`src/rtl/uart_pkg.sv`:
```
// Shared types and constants for the UART result transmitter.
// UART_TX_PARITY_EN selects 8E1 framing; otherwise 8N1.
package uart_pkg;

    typedef enum logic [2:0] {
        IDLE,
        START,
        DATA,
        PARITY,
        STOP,
        DONE
    } tx_state_t;

    localparam logic [7:0] DEF_HDR_INFER = 8'hA5;
    localparam logic [7:0] DEF_HDR_TRAIN = 8'h5A;

    localparam int unsigned UART_DATA_BITS = 8;
`ifdef UART_TX_PARITY_EN
    localparam int unsigned UART_BITS_PER_BYTE = 11;
`else
    localparam int unsigned UART_BITS_PER_BYTE = 10;
`endif

    // Two-byte result packet, header sent first.
    typedef struct packed {
        logic [7:0] hdr;
        logic [7:0] label;
    } pkt_t;

    function automatic logic even_parity(input logic [7:0] b);
        return ^b;
    endfunction

endpackage

```
`src/rtl/uart_tx_baud_gen.sv`:
```
// Bit-period counter: bit_tick_c marks the last cycle of each UART bit.
// Holding clear_i keeps the counter at zero so a new bit starts aligned.
module uart_tx_baud_gen
    import uart_pkg::*;
#(
    parameter int unsigned CLKS_PER_BIT = 434
) (
    input  logic clk,
    input  logic rst,
    input  logic clear_i,
    output logic bit_tick_c
);

    localparam int unsigned CNT_W = (CLKS_PER_BIT > 1) ? $clog2(CLKS_PER_BIT) : 1;
    localparam logic [CNT_W-1:0] CNT_LAST = CNT_W'(CLKS_PER_BIT - 1);

    logic [CNT_W-1:0] cnt_q;
    logic [CNT_W-1:0] cnt_d;

    assign bit_tick_c = !clear_i && (cnt_q == CNT_LAST);

    always_comb begin
        cnt_d = cnt_q + CNT_W'(1);
        if (clear_i || bit_tick_c) begin
            cnt_d = '0;
        end
    end

    always_ff @(posedge clk or negedge rst) begin
        if (!rst) begin
            cnt_q <= '0;
        end else begin
            cnt_q <= cnt_d;
        end
    end

endmodule

```
`src/rtl/uart_result_tx.sv`:
```
// Frames one result as {header, label} and shifts it out on the UART TX line.
// Define UART_TX_PARITY_EN for an even-parity bit per byte (8E1); default is 8N1.
module uart_result_tx
    import uart_pkg::*;
#(
    parameter int unsigned CLKS_PER_BIT = 434,
    parameter logic [7:0]  HDR_INFER    = DEF_HDR_INFER,
    parameter logic [7:0]  HDR_TRAIN    = DEF_HDR_TRAIN
) (
    input  logic       clk,
    input  logic       rst,
    input  logic       res_valid,
    output logic       res_ready,
    input  logic       res_train,
    input  logic [7:0] res_label,
    output logic       tx,
    output logic       busy,
    output logic       pkt_done
);

    tx_state_t  state_q, state_d;
    pkt_t       pkt_q, pkt_d;
    logic [2:0] bit_idx_q, bit_idx_d;
    logic       byte_idx_q, byte_idx_d;
    logic       tx_q, tx_d;
    logic       res_ready_q, res_ready_d;
    logic       busy_q, busy_d;
    logic       pkt_done_q, pkt_done_d;

    logic       bit_tick_c;
    logic       baud_clear_c;
    logic [7:0] cur_byte_c;

    uart_tx_baud_gen #(
        .CLKS_PER_BIT(CLKS_PER_BIT)
    ) u_baud (
        .clk       (clk),
        .rst       (rst),
        .clear_i   (baud_clear_c),
        .bit_tick_c(bit_tick_c)
    );

    // Next-state and registered-output logic; tx is derived from the next state.
    always_comb begin
        state_d      = state_q;
        pkt_d        = pkt_q;
        bit_idx_d    = bit_idx_q;
        byte_idx_d   = byte_idx_q;
        baud_clear_c = (state_q == IDLE) || (state_q == DONE);

        case (state_q)
            IDLE: begin
                if (res_valid && res_ready_q) begin
                    pkt_d.hdr   = res_train ? HDR_TRAIN : HDR_INFER;
                    pkt_d.label = res_label;
                    bit_idx_d   = '0;
                    byte_idx_d  = 1'b0;
                    state_d     = START;
                end
            end
            START: begin
                if (bit_tick_c) begin
                    state_d = DATA;
                end
            end
            DATA: begin
                if (bit_tick_c) begin
                    if (bit_idx_q == 3'd7) begin
`ifdef UART_TX_PARITY_EN
                        state_d   = PARITY;
`else
                        state_d   = STOP;
                        bit_idx_d = '0;
`endif
                    end else begin
                        bit_idx_d = bit_idx_q + 3'd1;
                    end
                end
            end
            PARITY: begin
                if (bit_tick_c) begin
                    state_d   = STOP;
                    bit_idx_d = '0;
                end
            end
            STOP: begin
                if (bit_tick_c) begin
                    if (!byte_idx_q) begin
                        state_d    = START;
                        byte_idx_d = 1'b1;
                    end else begin
                        state_d    = DONE;
                        byte_idx_d = 1'b0;
                    end
                end
            end
            DONE: begin
                state_d = IDLE;
            end
            default: begin
                state_d = IDLE;
            end
        endcase

        cur_byte_c = byte_idx_d ? pkt_d.label : pkt_d.hdr;

        case (state_d)
            START:   tx_d = 1'b0;
            DATA:    tx_d = cur_byte_c[bit_idx_d];
            PARITY:  tx_d = even_parity(cur_byte_c);
            default: tx_d = 1'b1;
        endcase

        res_ready_d = (state_d == IDLE);
        busy_d      = (state_d != IDLE);
        pkt_done_d  = (state_d == DONE);
    end

    always_ff @(posedge clk or negedge rst) begin
        if (!rst) begin
            state_q     <= IDLE;
            pkt_q       <= '0;
            bit_idx_q   <= '0;
            byte_idx_q  <= 1'b0;
            tx_q        <= 1'b1;
            res_ready_q <= 1'b0;
            busy_q      <= 1'b0;
            pkt_done_q  <= 1'b0;
        end else begin
            state_q     <= state_d;
            pkt_q       <= pkt_d;
            bit_idx_q   <= bit_idx_d;
            byte_idx_q  <= byte_idx_d;
            tx_q        <= tx_d;
            res_ready_q <= res_ready_d;
            busy_q      <= busy_d;
            pkt_done_q  <= pkt_done_d;
        end
    end

    assign tx        = tx_q;
    assign res_ready = res_ready_q;
    assign busy      = busy_q;
    assign pkt_done  = pkt_done_q;

endmodule

```
`config.mk`:
```
export PLATFORM = asap7
export DESIGN_NAME = uart_result_tx
export DESIGN_NICKNAME = d
export VERILOG_FILES = /design/src/rtl/uart_pkg.sv /design/src/rtl/uart_tx_baud_gen.sv /design/src/rtl/uart_result_tx.sv
export SDC_FILE = /design/constraint.sdc
export NUM_CORES = 1
export LEC_CHECK = 0
export BUFFER_PORTS_ARGS = -buffer_cell BUFx2_ASAP7_75t_R
export CAP_MARGIN = 40
export CORE_ASPECT_RATIO = 2
export CORE_UTILIZATION = 55
export CORNER = BC
export DETAILED_ROUTE_END_ITERATION = 7
export PLACE_DENSITY = 0.85
export SLEW_MARGIN = 15
export SYNTH_ARGS = -nofsm -noshare
export SYNTH_HDL_FRONTEND = slang
export SYNTH_SLANG_ARGS = --single-unit
```
`constraint.sdc`:
```
# times in ps, capacitances in fF
create_clock -name clk -period 250 [get_ports clk]
set_clock_uncertainty 15 [all_clocks]
set_input_delay 25 -clock clk [delete_from_list [all_inputs] [get_ports clk]]
set_output_delay 25 -clock clk [all_outputs]
set_load 1 [all_outputs]
```
==> results of run 1 <==
[critical path, delay by kind of cell (launching register included)]
kind            cells  cell delay [ps]
simple gates        3               69
flops               1               56
buf+inv             1               19
compound gates      3               71
xor+xnor            2               31
[cell families (layout without fill, tap and decap cells)]
kind of cell           Yosys count  after routing  share of synthesized area (%)
AND/OR/NAND/NOR                 97             97                           27.6
buffers and inverters           56            127                           10.0
AO/OA/AOI/OAI                   55             55                           20.0
flip-flops                      36             36                           37.7
XOR/XNOR                        10             10                           4.55
other                            1             36                          0.121
[metrics by stage]
step	TNS, ps	total power [mW]
after global placement	-24.2	0.968
after floorplan	-36.9	0.822
after CTS	-25.9	1.14
after detailed placement	-28.8	0.984
final	-27.9	1.14
after global routing	-36.8	1.17
[synth_stat cells (2+ instances only)]
master        n  area (sq um)
AOI22x1       2         0.292
OR5x1        12          1.40
OA21x2        4         0.408
AO32x1        2         0.233
XNOR2x2       6         0.962
OR2x2         4         0.350
BUFx3         2         0.175
AOI21x1      11          1.28
AND2x2       12          1.05
DFFASRHQNx1  36          13.6
OR3x1         5         0.437
AND4x1        5         0.510
OAI21x1       5         0.583
AND5x2        2         0.583
OA211x2       4         0.467
AOI211x1      8          1.40
AO31x2        5          1.17
INVx2         4         0.233
OR4x1         8         0.816
AND5x1       11          1.28
NOR2x1        6         0.525
NAND2x1      15          1.31
INVx1        34          1.49
BUFx6f        4         0.583
XNOR2x1       2         0.350
AO21x1       12          1.05
BUFx2         8         0.583
AND3x1       12          1.05
[sequential cells by signal, indices dropped and copies added (netlist names)]
name	count
busy	1
state_q	3
pkt_q	16
byte_idx_q	1
u_baud.cnt_q	9
tx	1
pkt_done	1
bit_idx_q	3
res_ready	1
[worst paths after layout]
path,endpoint
min,bit_idx_q[1]
min reg2reg,pkt_q[14]
max reg2reg,tx
min in group clk,pkt_q[7]
max in group asynchronous,tx
max,tx
[cell type report]
class	instances	share of cell area [%]
Sequential cell	36	29.3
Clock inverter	2	0.375
Tie cell	36	3.38
Multi-Input combinational cell	162	41.3
Inverter	39	3.85
Tap cell	84	5.26
Timing Repair Buffer	80	15.1
Clock buffer	6	1.47
[timing repair]
action,in CTS,in global routing
resized for setup,3,1
hold endpoints to repair,35,0
hold buffers,3,0
gates cloned,1,0
setup buffers,3,2
setup endpoints to repair,1,2
pin swaps,13,0
[cell usage in the layout, fill, tap and decap left out, types with 10 or more instances in the layout]
cell type    count
AO21x1          11
DFFASRHQNx1     36
AND2x2          11
INVx1           34
AOI21x1         11
BUFx2           18
OR5x1           12
AND3x1          12
TIEHIx1         36
AND5x1          10
BUFx3           57
NAND2x1         15
[per-layer routing]
layer,part of all wire (%),vias up,routed length [um]
M1,-,1077,-
M2,32,1562,242
M3,58,176,437
M4,8.2,12,62
M5,1.7,0,13
M6,0,0,0
M7,0,-,0
[report_power, final]
part / switching [mW] / total [mW] / internal (mW)
clock network: 0.0784 / 0.149 / 0.0707
logic: 0.287 / 0.645 / 0.358
registers: 0.0523 / 0.348 / 0.296
total: 0.418 / 1.14 / 0.724
==> out/qor.yml, run 1 <==
grt:
  grt_max_degree: 35
  grt_pass1_wl_um: 1240
  grt_util_all_layers_pct: 9.31
  grt_busiest_layer: "M3"
  grt_pass1_vias: 2698
  overflow: 0
  m2_usage_pct: 18.4
  grt.m4_usage_pct: 2.00
  use_m3_pct: 21.6
drt:
  drc_errors: 0
  drt_wl_total_um: 755
  drt_iter0_drc: 20
  post_drt_wl_per_cell_um: 1.70
  vias: 2827
  first_pass_iters: 2
  vias_per_cell: 6.35
  final_antenna_net_count: 0
layout:
  fin_area_sq_um: 46.6
  antenna_cells: 0
  syn_to_final_growth_pct: 28.7
  multi_input_comb_area_sq_um: 19.2
  final-seq-area_sq_um: 13.6
  finish.utilization_pct: 72.5
  n_fill_cell: 282
  layout-drive-gt1-share_pct: 38.2
  final_nets: 372
  final_cells: 445
run:
  maxCapViolations: 0
floorplanning:
  row_count: 42
  die_height_um: 13.5
  initial_utilization_pct: 56.3
  dieArea_sq_um: 104
  num_io_pins: 16
  core-area_sq_um: 64.3
  die_x_um: 7.74
synth:
  yosys_warnings: 1
  yosysSeqAreaShare_pct: 37.7
  syn_area_sq_um: 36.2
  yosys_most_used_dff: "DFFASRHQNx1"
  synth_cell_types: 42
  ys_ff_latch: 36
  syn_area_per_cell_sq_um: 0.142
  syn_inst: 255
  synthArstFlopShare_pct: 100
sta:
  post-route-period-util_pct: 111
  slew-limit-headroom_pct: 61.7
  tightestPinTransition_ps: 122
  final_max_slew_viol_count: 0
  setup_viol: 1
  fmax_mhz: 3600
  hold_viol_final: 0
  fin_crit_ps: 278
  rsz0062_at_grt: "yes"
  worst_slack_ps: -27.9
  fin_worst_hold_slack_ps: 3.87
critical_path:
  reg2reg_depth: 9
  crit-reg2reg-launch: "state_q[0]"
  slowest_delay_ps: 56
  critPathArrivalTime_ps: 292
  startpoint: "state_q[0]"
  worstSetupEndpointType: "flip-flop"
  crit_chain: "NAND2x2 > OR4x1 > BUFx6f > AO21x1 > OR5x1 > OA211x2 > XOR2x1 > XNOR2x1 > AO211x2"
  worstPathRequired_ps: 264
  startpoint_type: "flip-flop"
  slowest_stage: "DFFASRHQNx1"
  ff2ff_setup_slack_ps: -28
  worstPathMaxFanout: 8
  critPathKind: "reg -> reg"
placement:
  gp_congestion: 0.532
  place_area_sq_um: 44.7
  dp_slack_ps: -28.8
  dp_cells: 428
  portBuffers: 15
  dpl.hpwl_um: 596
power:
  cellLeakagePower_nw: 26.7
  vdd_ir_drop_max_uv: 24400
  powerDensity_nw_per_um2: 24500
clocking:
  cts_tree: "done"
  cts_htree_levels: 2
  clock_latency_ps: 42
  clock_path_buffers: 2
  cts_buffers: 5
  cts-root-buf: "BUFx4"
  clkTransAtPathRegs_ps: 17
  clock_sinks: 36
min_path:
  min_path_type: "in -> async"
run_status:
  violations: "negative setup slack"
  outcome: "finished with violations"
Power figures use the tool's default switching activity.
==> run 2: changes to the inputs <==
--- a/config.mk
+++ b/config.mk
@@ -8,10 +8,10 @@
 export BUFFER_PORTS_ARGS = -buffer_cell BUFx2_ASAP7_75t_R
 export CAP_MARGIN = 40
 export CORE_ASPECT_RATIO = 2
-export CORE_UTILIZATION = 55
+export CORE_UTILIZATION = 61
 export CORNER = BC
 export DETAILED_ROUTE_END_ITERATION = 7
-export PLACE_DENSITY = 0.85
+export PLACE_DENSITY = 0.89
 export SLEW_MARGIN = 15
 export SYNTH_ARGS = -nofsm -noshare
 export SYNTH_HDL_FRONTEND = slang
==> constraint.sdc (replaced) <==
# times in ps, capacitances in fF
create_clock -name clk -period 285 [get_ports clk]
set_clock_uncertainty 15 [all_clocks]
set_input_delay 28.5 -clock clk [delete_from_list [all_inputs] [get_ports clk]]
set_output_delay 28.5 -clock clk [all_outputs]
set_load 1 [all_outputs]
==> run 2 against run 1 <==
Net effect: the run now ends clean; register-to-register slack gained 33 ps; first-iteration DRC count increased to 2.9 times the previous value; global-route usage shrank 0.26 points; setup slack better by 33 ps; die area fell by 7.9%; largest power group unchanged; fmax shrank 0.88%; non-clock buffer count is 24 lower; total power decreased by 15%; sequential cell count is the same; clock power is 7% lower; sequential power decreased by 12%.
==> out/qor.yml, run 2 (synthesis gave the netlist of run 1 again) <==
run_status:
  outcome: "finished, final reports clean"
placement:
  dp_cells: 398  # -7.0%
  dpl.hpwl_um: 549  # -7.9%
  portBuffers: 15  # unchanged
  gp_congestion: 0.554  # +4.0%
sta:
  fmax_mhz: 3570  # -0.88%
  fin_worst_hold_slack_ps: 2.26  # -1.61 ps
  setup_tns_ps: 0  # +27.9 ps
  tightestPinTransition_ps: 117  # -5.75 ps
  fin_crit_ps: 280  # +2.46 ps
  slew-limit-headroom_pct: 63.5  # +1.8 points
  hold_viol_final: 0  # unchanged
  final_max_slew_viol_count: 0  # unchanged
  post-route-period-util_pct: 98.4  # -13 points
  setup_viol: 0  # -1
  rsz0062_at_grt: "no"
critical_path:
  worstSetupEndpointType: "flip-flop"
  path_buf_inv: 1  # unchanged
  critPathKind: "reg -> reg"
  crit_chain: "AND2x4 > AND5x2 > AO21x1 > INVx2 > OR5x1 > OA211x2 > XOR2x1 > XNOR2x1 > AO211x2"
  slowest_delay_ps: 54  # -2 ps
  startpoint_type: "flip-flop"
  crit_family: "simple AND/OR/NAND/NOR gates"
  worstPathRequired_ps: 299  # +35 ps
  slowest_stage: "DFFASRHQNx1"
  ff2ff_setup_slack_ps: 5  # +33 ps
  critPathArrivalTime_ps: 294  # +2 ps
  worstPathMaxFanout: 8  # unchanged
drt:
  first_pass_iters: 3  # +1
  post_drt_wl_per_cell_um: 1.74  # +2.4%
  vias: 2710  # -4.1%
  drt_wl_total_um: 726  # -3.8%
  drt_iter0_drc: 57  # +190%
  final_antenna_net_count: 0  # unchanged
  vias_per_cell: 6.48  # +2.1%
  drc_errors: 0  # unchanged
clocking:
  clock_latency_ps: 42  # about the same
  clkTransAtPathRegs_ps: 16  # about the same
  clock_sinks: 36  # unchanged
  cts_tree: "done"
  cts_buffers: 5  # unchanged
  cts_htree_levels: 2  # unchanged
  clock_path_buffers: 2  # unchanged
  cts-root-buf: "BUFx4"
grt:
  grt_util_all_layers_pct: 9.05  # -0.26 points
  grt_max_degree: 37  # +5.7%
  overflow: 0  # unchanged
  grt_pass1_wl_um: 1150  # -7.3%
  grt_pass1_vias: 2557  # -5.2%
power:
  powerDensity_nw_per_um2: 21900  # -11%
  vdd_ir_drop_max_uv: 18200  # -25%
  cellLeakagePower_nw: 24.4  # -8.8%
layout:
  final_cells: 418  # -6.1%
  final_nets: 349  # -6.2%
  syn_to_final_growth_pct: 22.5
  regMostFlops: "pkt_q"
  final_cell_mix: "DFFASRHQNx1, TIEHIx1, BUFx3, INVx1, BUFx2"
  top_regs: "pkt_q (16), u_baud.cnt_q (9)"
  antenna_cells: 0  # unchanged
  largest_register_ffs: 16  # unchanged
  layout-drive-gt1-share_pct: 33.7  # -4.5 points
run:
  maxCapViolations: 0  # unchanged
floorplanning:
  dieArea_sq_um: 96.0  # -7.9%
  num_io_pins: 16  # unchanged
  core-area_sq_um: 58.3  # -9.3%
  die_x_um: 7.45  # -3.7%
  initial_utilization_pct: 62.1  # +5.8 points
  row_count: 40  # -4.8%
  die_height_um: 12.9  # -4.3%
min_path:
  min_path_type: "in -> async"
run 2: final cells by class:
type / instances / area [sq um]
Fill cell: 265 / 14.0
Clock inverter: 1 / 0.0729
Sequential cell: 36 / 13.6
Clock buffer: 7 / 0.860
Tie cell: 36 / 1.57
Tap cell: 80 / 2.33
Timing Repair Buffer: 56 / 4.90
Multi-Input combinational cell: 163 / 19.2
Inverter: 39 / 1.79
run 2: where the power goes:
group          internal (mW)  switching, mW  total, mW  leakage, nW
combinational          0.284          0.243      0.527         19.5
sequential             0.259         0.0463      0.306         4.14
clock                 0.0751         0.0635      0.139        0.734
total                  0.618          0.353      0.971         24.4
run 2: stage by stage:
step	utilization (%)	worst slack, ps	power [mW]	cell area [sq um]
6_report	76.1	4.60	0.971	44.4
5_1_grt	76.1	0.378	1.00	44.4
4_1_cts	73.9	0.829	0.961	43.1
3_5_place_dp	72.2	3.00	0.824	42.1
3_3_place_gp	72.2	8.19	0.813	42.1
2_1_floorplan	-	5.62	0.718	37.7
run 2: worst paths after layout:
path,startpoint,endpoint,cells past startpoint
hold / removal,rst,u_baud.cnt_q[3],2
min in group clk,res_label[7],pkt_q[7],3
hold reg to reg,pkt_q[2],pkt_q[2],1
max in group asynchronous,rst,tx,2
setup reg to reg,state_q[0],tx,9
setup / recovery,state_q[0],tx,9
run 2: timing repair:
action | CTS | global route
setup endpoints to repair | 0 | 1
endpoints found under the hold margin | 35 | 0
setup buffers | 0 | 10
gates resized for setup | 0 | 1
hold buffers | 1 | 0
run 2: worst reg2reg max path, stage by stage (launching register included):
cell         delay, ps
DFFASRHQNx1         54
AND2x4              25
AND5x2              37
AO21x1              20
INVx2                6
OR5x1               28
OA211x2             30
XOR2x1              20
XNOR2x1             11
AO211x2             21
run 2: metal layers:
layer  GRT usage (%)  routed length (um)  up-vias  part of all wire [%]
M7                 0                   0        -                     0
M2              17.5                 226     1476                    31
M4              2.43                  60       20                   8.3
M1                 -                   -     1035                     -
M3              21.3                 423      179                    58
M5              2.33                  15        0                   2.1
M6                 0                   0        0                     0
==> run 3: changes to the inputs <==
--- a/config.mk
+++ b/config.mk
@@ -7,7 +7,6 @@
 export LEC_CHECK = 0
 export BUFFER_PORTS_ARGS = -buffer_cell BUFx2_ASAP7_75t_R
 export CAP_MARGIN = 40
-export CORE_ASPECT_RATIO = 2
 export CORE_UTILIZATION = 61
 export CORNER = BC
 export DETAILED_ROUTE_END_ITERATION = 7
==> run 3 against run 2 <==
Net effect: critical path depth unchanged; final area down 4.7%; clock-buffer cell count down 1; critical path type unchanged; sequential cell count unchanged; largest power group unchanged; total power down 7.1%; first-iteration DRC count up 12%; sequential power about the same; combinational power down 8.0%.
==> out/qor.yml, run 3 (synthesis gave the netlist of run 1 again) <==
power:
  powerDensity_nw_per_um2: 21300  # -2.5%
  p_int_mw: 0.559  # -9.6%
  vdd_ir_drop_max_uv: 6090  # -67%
  p_clk_share_pct: 12.6  # -1.7 points
  cellLeakagePower_nw: 22.8  # -6.3%
  p_comb_share_pct: 53.8  # -0.5 points
  seq_power_share_pct: 33.6  # +2.1 points
  netSwitchingPower_mw: 0.343  # -2.8%
  p_sw_share_pct: 38.1  # +1.7 points
clocking:
  clock_sinks: 36  # unchanged
  cts_tree: "done"
  clock_latency_ps: 39  # -3 ps
  clock_path_buffers: 2  # unchanged
  cts_htree_levels: 2  # unchanged
  cts_buffers: 5  # unchanged
  clkTransAtPathRegs_ps: 26  # +9 ps
  cts-root-buf: "BUFx2"
placement:
  place_area_sq_um: 40.6  # -3.6%
  portBuffers: 15  # unchanged
  dpl.hpwl_um: 500  # -8.8%
  dp_cells: 364  # -8.5%
  gp_congestion: 0.579  # +4.5%
critical_path:
  critPathKind: "reg -> reg"
  worstPathMaxFanout: 5  # -3
  worstSetupEndpointType: "flip-flop"
  critPathArrivalTime_ps: 295  # about the same
  worstPathRequired_ps: 296  # -3 ps
  reg2reg_depth: 9  # unchanged
  ff2ff_setup_slack_ps: 2  # -3 ps
  startpoint_type: "flip-flop"
  worstReg2RegEnd: "tx"
  crit-reg2reg-launch: "state_q[1]"
grt:
  grt_pass1_wl_um: 1060  # -7.8%
  grt_max_degree: 37  # unchanged
  grt_util_all_layers_pct: 8.38  # -0.68 points
  overflow: 0  # unchanged
  grt_pass1_vias: 2349  # -8.1%
sta:
  hold_viol_final: 0  # unchanged
  final_max_slew_viol_count: 0  # unchanged
  post-route-period-util_pct: 99.5  # +1.1 points
  setup_tns_ps: 0  # unchanged
  slew-limit-headroom_pct: 63.5  # about the same
  fin_crit_ps: 283  # +3.04 ps
  fmax_mhz: 3530  # -1.1%
  tightestPinTransition_ps: 117  # -0.0436 ps
  setup_viol: 0  # unchanged
  rsz0062_at_grt: "yes"
floorplanning:
  die_x_um: 9.71  # +30%
  initial_utilization_pct: 62.5  # +0.37 points
  dieArea_sq_um: 94.2  # -1.9%
  row_count: 28  # -30%
  core-area_sq_um: 58.0  # -0.60%
  num_io_pins: 16  # unchanged
  die_height_um: 9.71  # -25%
drt:
  first_pass_iters: 4  # +1
  drt_iter0_drc: 64  # +12%
  final_antenna_net_count: 0  # unchanged
  vias_per_cell: 7.18  # +11%
  vias: 2727  # +0.63%
  post_drt_wl_per_cell_um: 1.76  # +1.5%
  drc_errors: 0  # unchanged
  drt_wl_total_um: 670  # -7.7%
layout:
  antenna_cells: 0  # unchanged
  final_cells: 380  # -9.1%
  top_regs: "pkt_q (16), u_baud.cnt_q (9)"
  final_cell_mix: "DFFASRHQNx1, TIEHIx1, INVx1, BUFx3, BUFx2"
  fin_area_sq_um: 42.3  # -4.7%
  syn_to_final_growth_pct: 16.7
  largest_register_ffs: 16  # unchanged
  layout-drive-gt1-share_pct: 31.8  # -1.9 points
  regMostFlops: "pkt_q"
  final_nets: 336  # -3.7%
  n_fill_cell: 279  # +5.3%
min_path:
  min_path_type: "in -> async"
run:
  maxCapViolations: 0  # unchanged
run_status:
  outcome: "finished, final reports clean"
==> run 3: cell types whose count changed in the layout (fill, tap and decap cells not counted), moves of 2 or more <==
| cell | before | now |
|---|---|---|
| BUFx2 | 16 | 21 |
| BUFx3 | 36 | 24 |
| BUFx4 | 5 | 0 |
| BUFx8 | 2 | 0 |
==> run 3: final cells by class <==
type,instances,area (sq um),share of cell area (%)
flip-flops and latches,36,13.6,32.3
clock inverters,1,0.0875,0.207
inverters,39,1.81,4.28
multi-input cells,162,19.1,45.2
well taps,56,1.63,3.86
clock buffers,6,0.598,1.41
tie cells,36,1.57,3.73
repair buffers,44,3.82,9.04
==> run 3: power by group through the flow <==
stage / registers, mW / logic (mW) / clock network, mW
finish: 0.303 / 0.485 / 0.114
CTS: 0.303 / 0.473 / 0.114
floorplan: 0.310 / 0.408 / 0
detailed placement: 0.309 / 0.471 / 0
global placement: 0.308 / 0.464 / 0
global route: 0.308 / 0.501 / 0.118
==> run 3: critical path: stages (launching register included) <==
cell and delay (ps):
DFFASRHQNx1 59, NAND2x2 10, OR4x2 38, BUFx6f 18, AO21x1 20, OR5x1 28
OA211x2 31, XNOR2x1 12, XNOR2x1 18, AO211x2 21
==> run 3: what timing repair did <==
item                       4_1_cts  5_1_grt
gates resized for setup          0        7
setup endpoints to repair        0        1
hold buffers                     1        0
setup buffers                    0        6
hold endpoints to repair        35        0
==> run 3: worst max path at each step <==
stage / from / endpoint / slack, ps
2_1_floorplan: u_baud.cnt_q[3] / tx / 6
6_report: state_q[1] / tx / 2
4_1_cts: state_q[1] / tx / 0.8
5_1_grt: state_q[1] / tx / -1
3_3_place_gp: state_q[1] / tx / 11
3_5_place_dp: state_q[1] / tx / 5
==> run 3: stage by stage <==
stage | setup WS (ps) | hold slack (ps) | utilization (%) | power (mW)
2_1_floorplan | 5.62 | -12.3 | - | 0.718
3_3_place_gp | 11.2 | 24.9 | 70.0 | 0.772
3_5_place_dp | 5.43 | 25.9 | 70.0 | 0.780
6_report | 1.56 | 1.51 | 72.9 | 0.902
5_1_grt | -1.10 | 4.14 | 72.9 | 0.927
4_1_cts | 0.762 | 4.44 | 71.3 | 0.890
==> run 3: metal layers <==
| metal | routed length (um) | GRT usage, % | vias up |
|---|---|---|---|
| M1 | - | - | 1006 |
| M2 | 218 | 19.6 | 1441 |
| M3 | 337 | 16.9 | 245 |
| M4 | 90 | 2.02 | 35 |
| M5 | 23 | 2.20 | 0 |
| M6 | 0 | 0 | 0 |
| M7 | 0 | 0 | - |
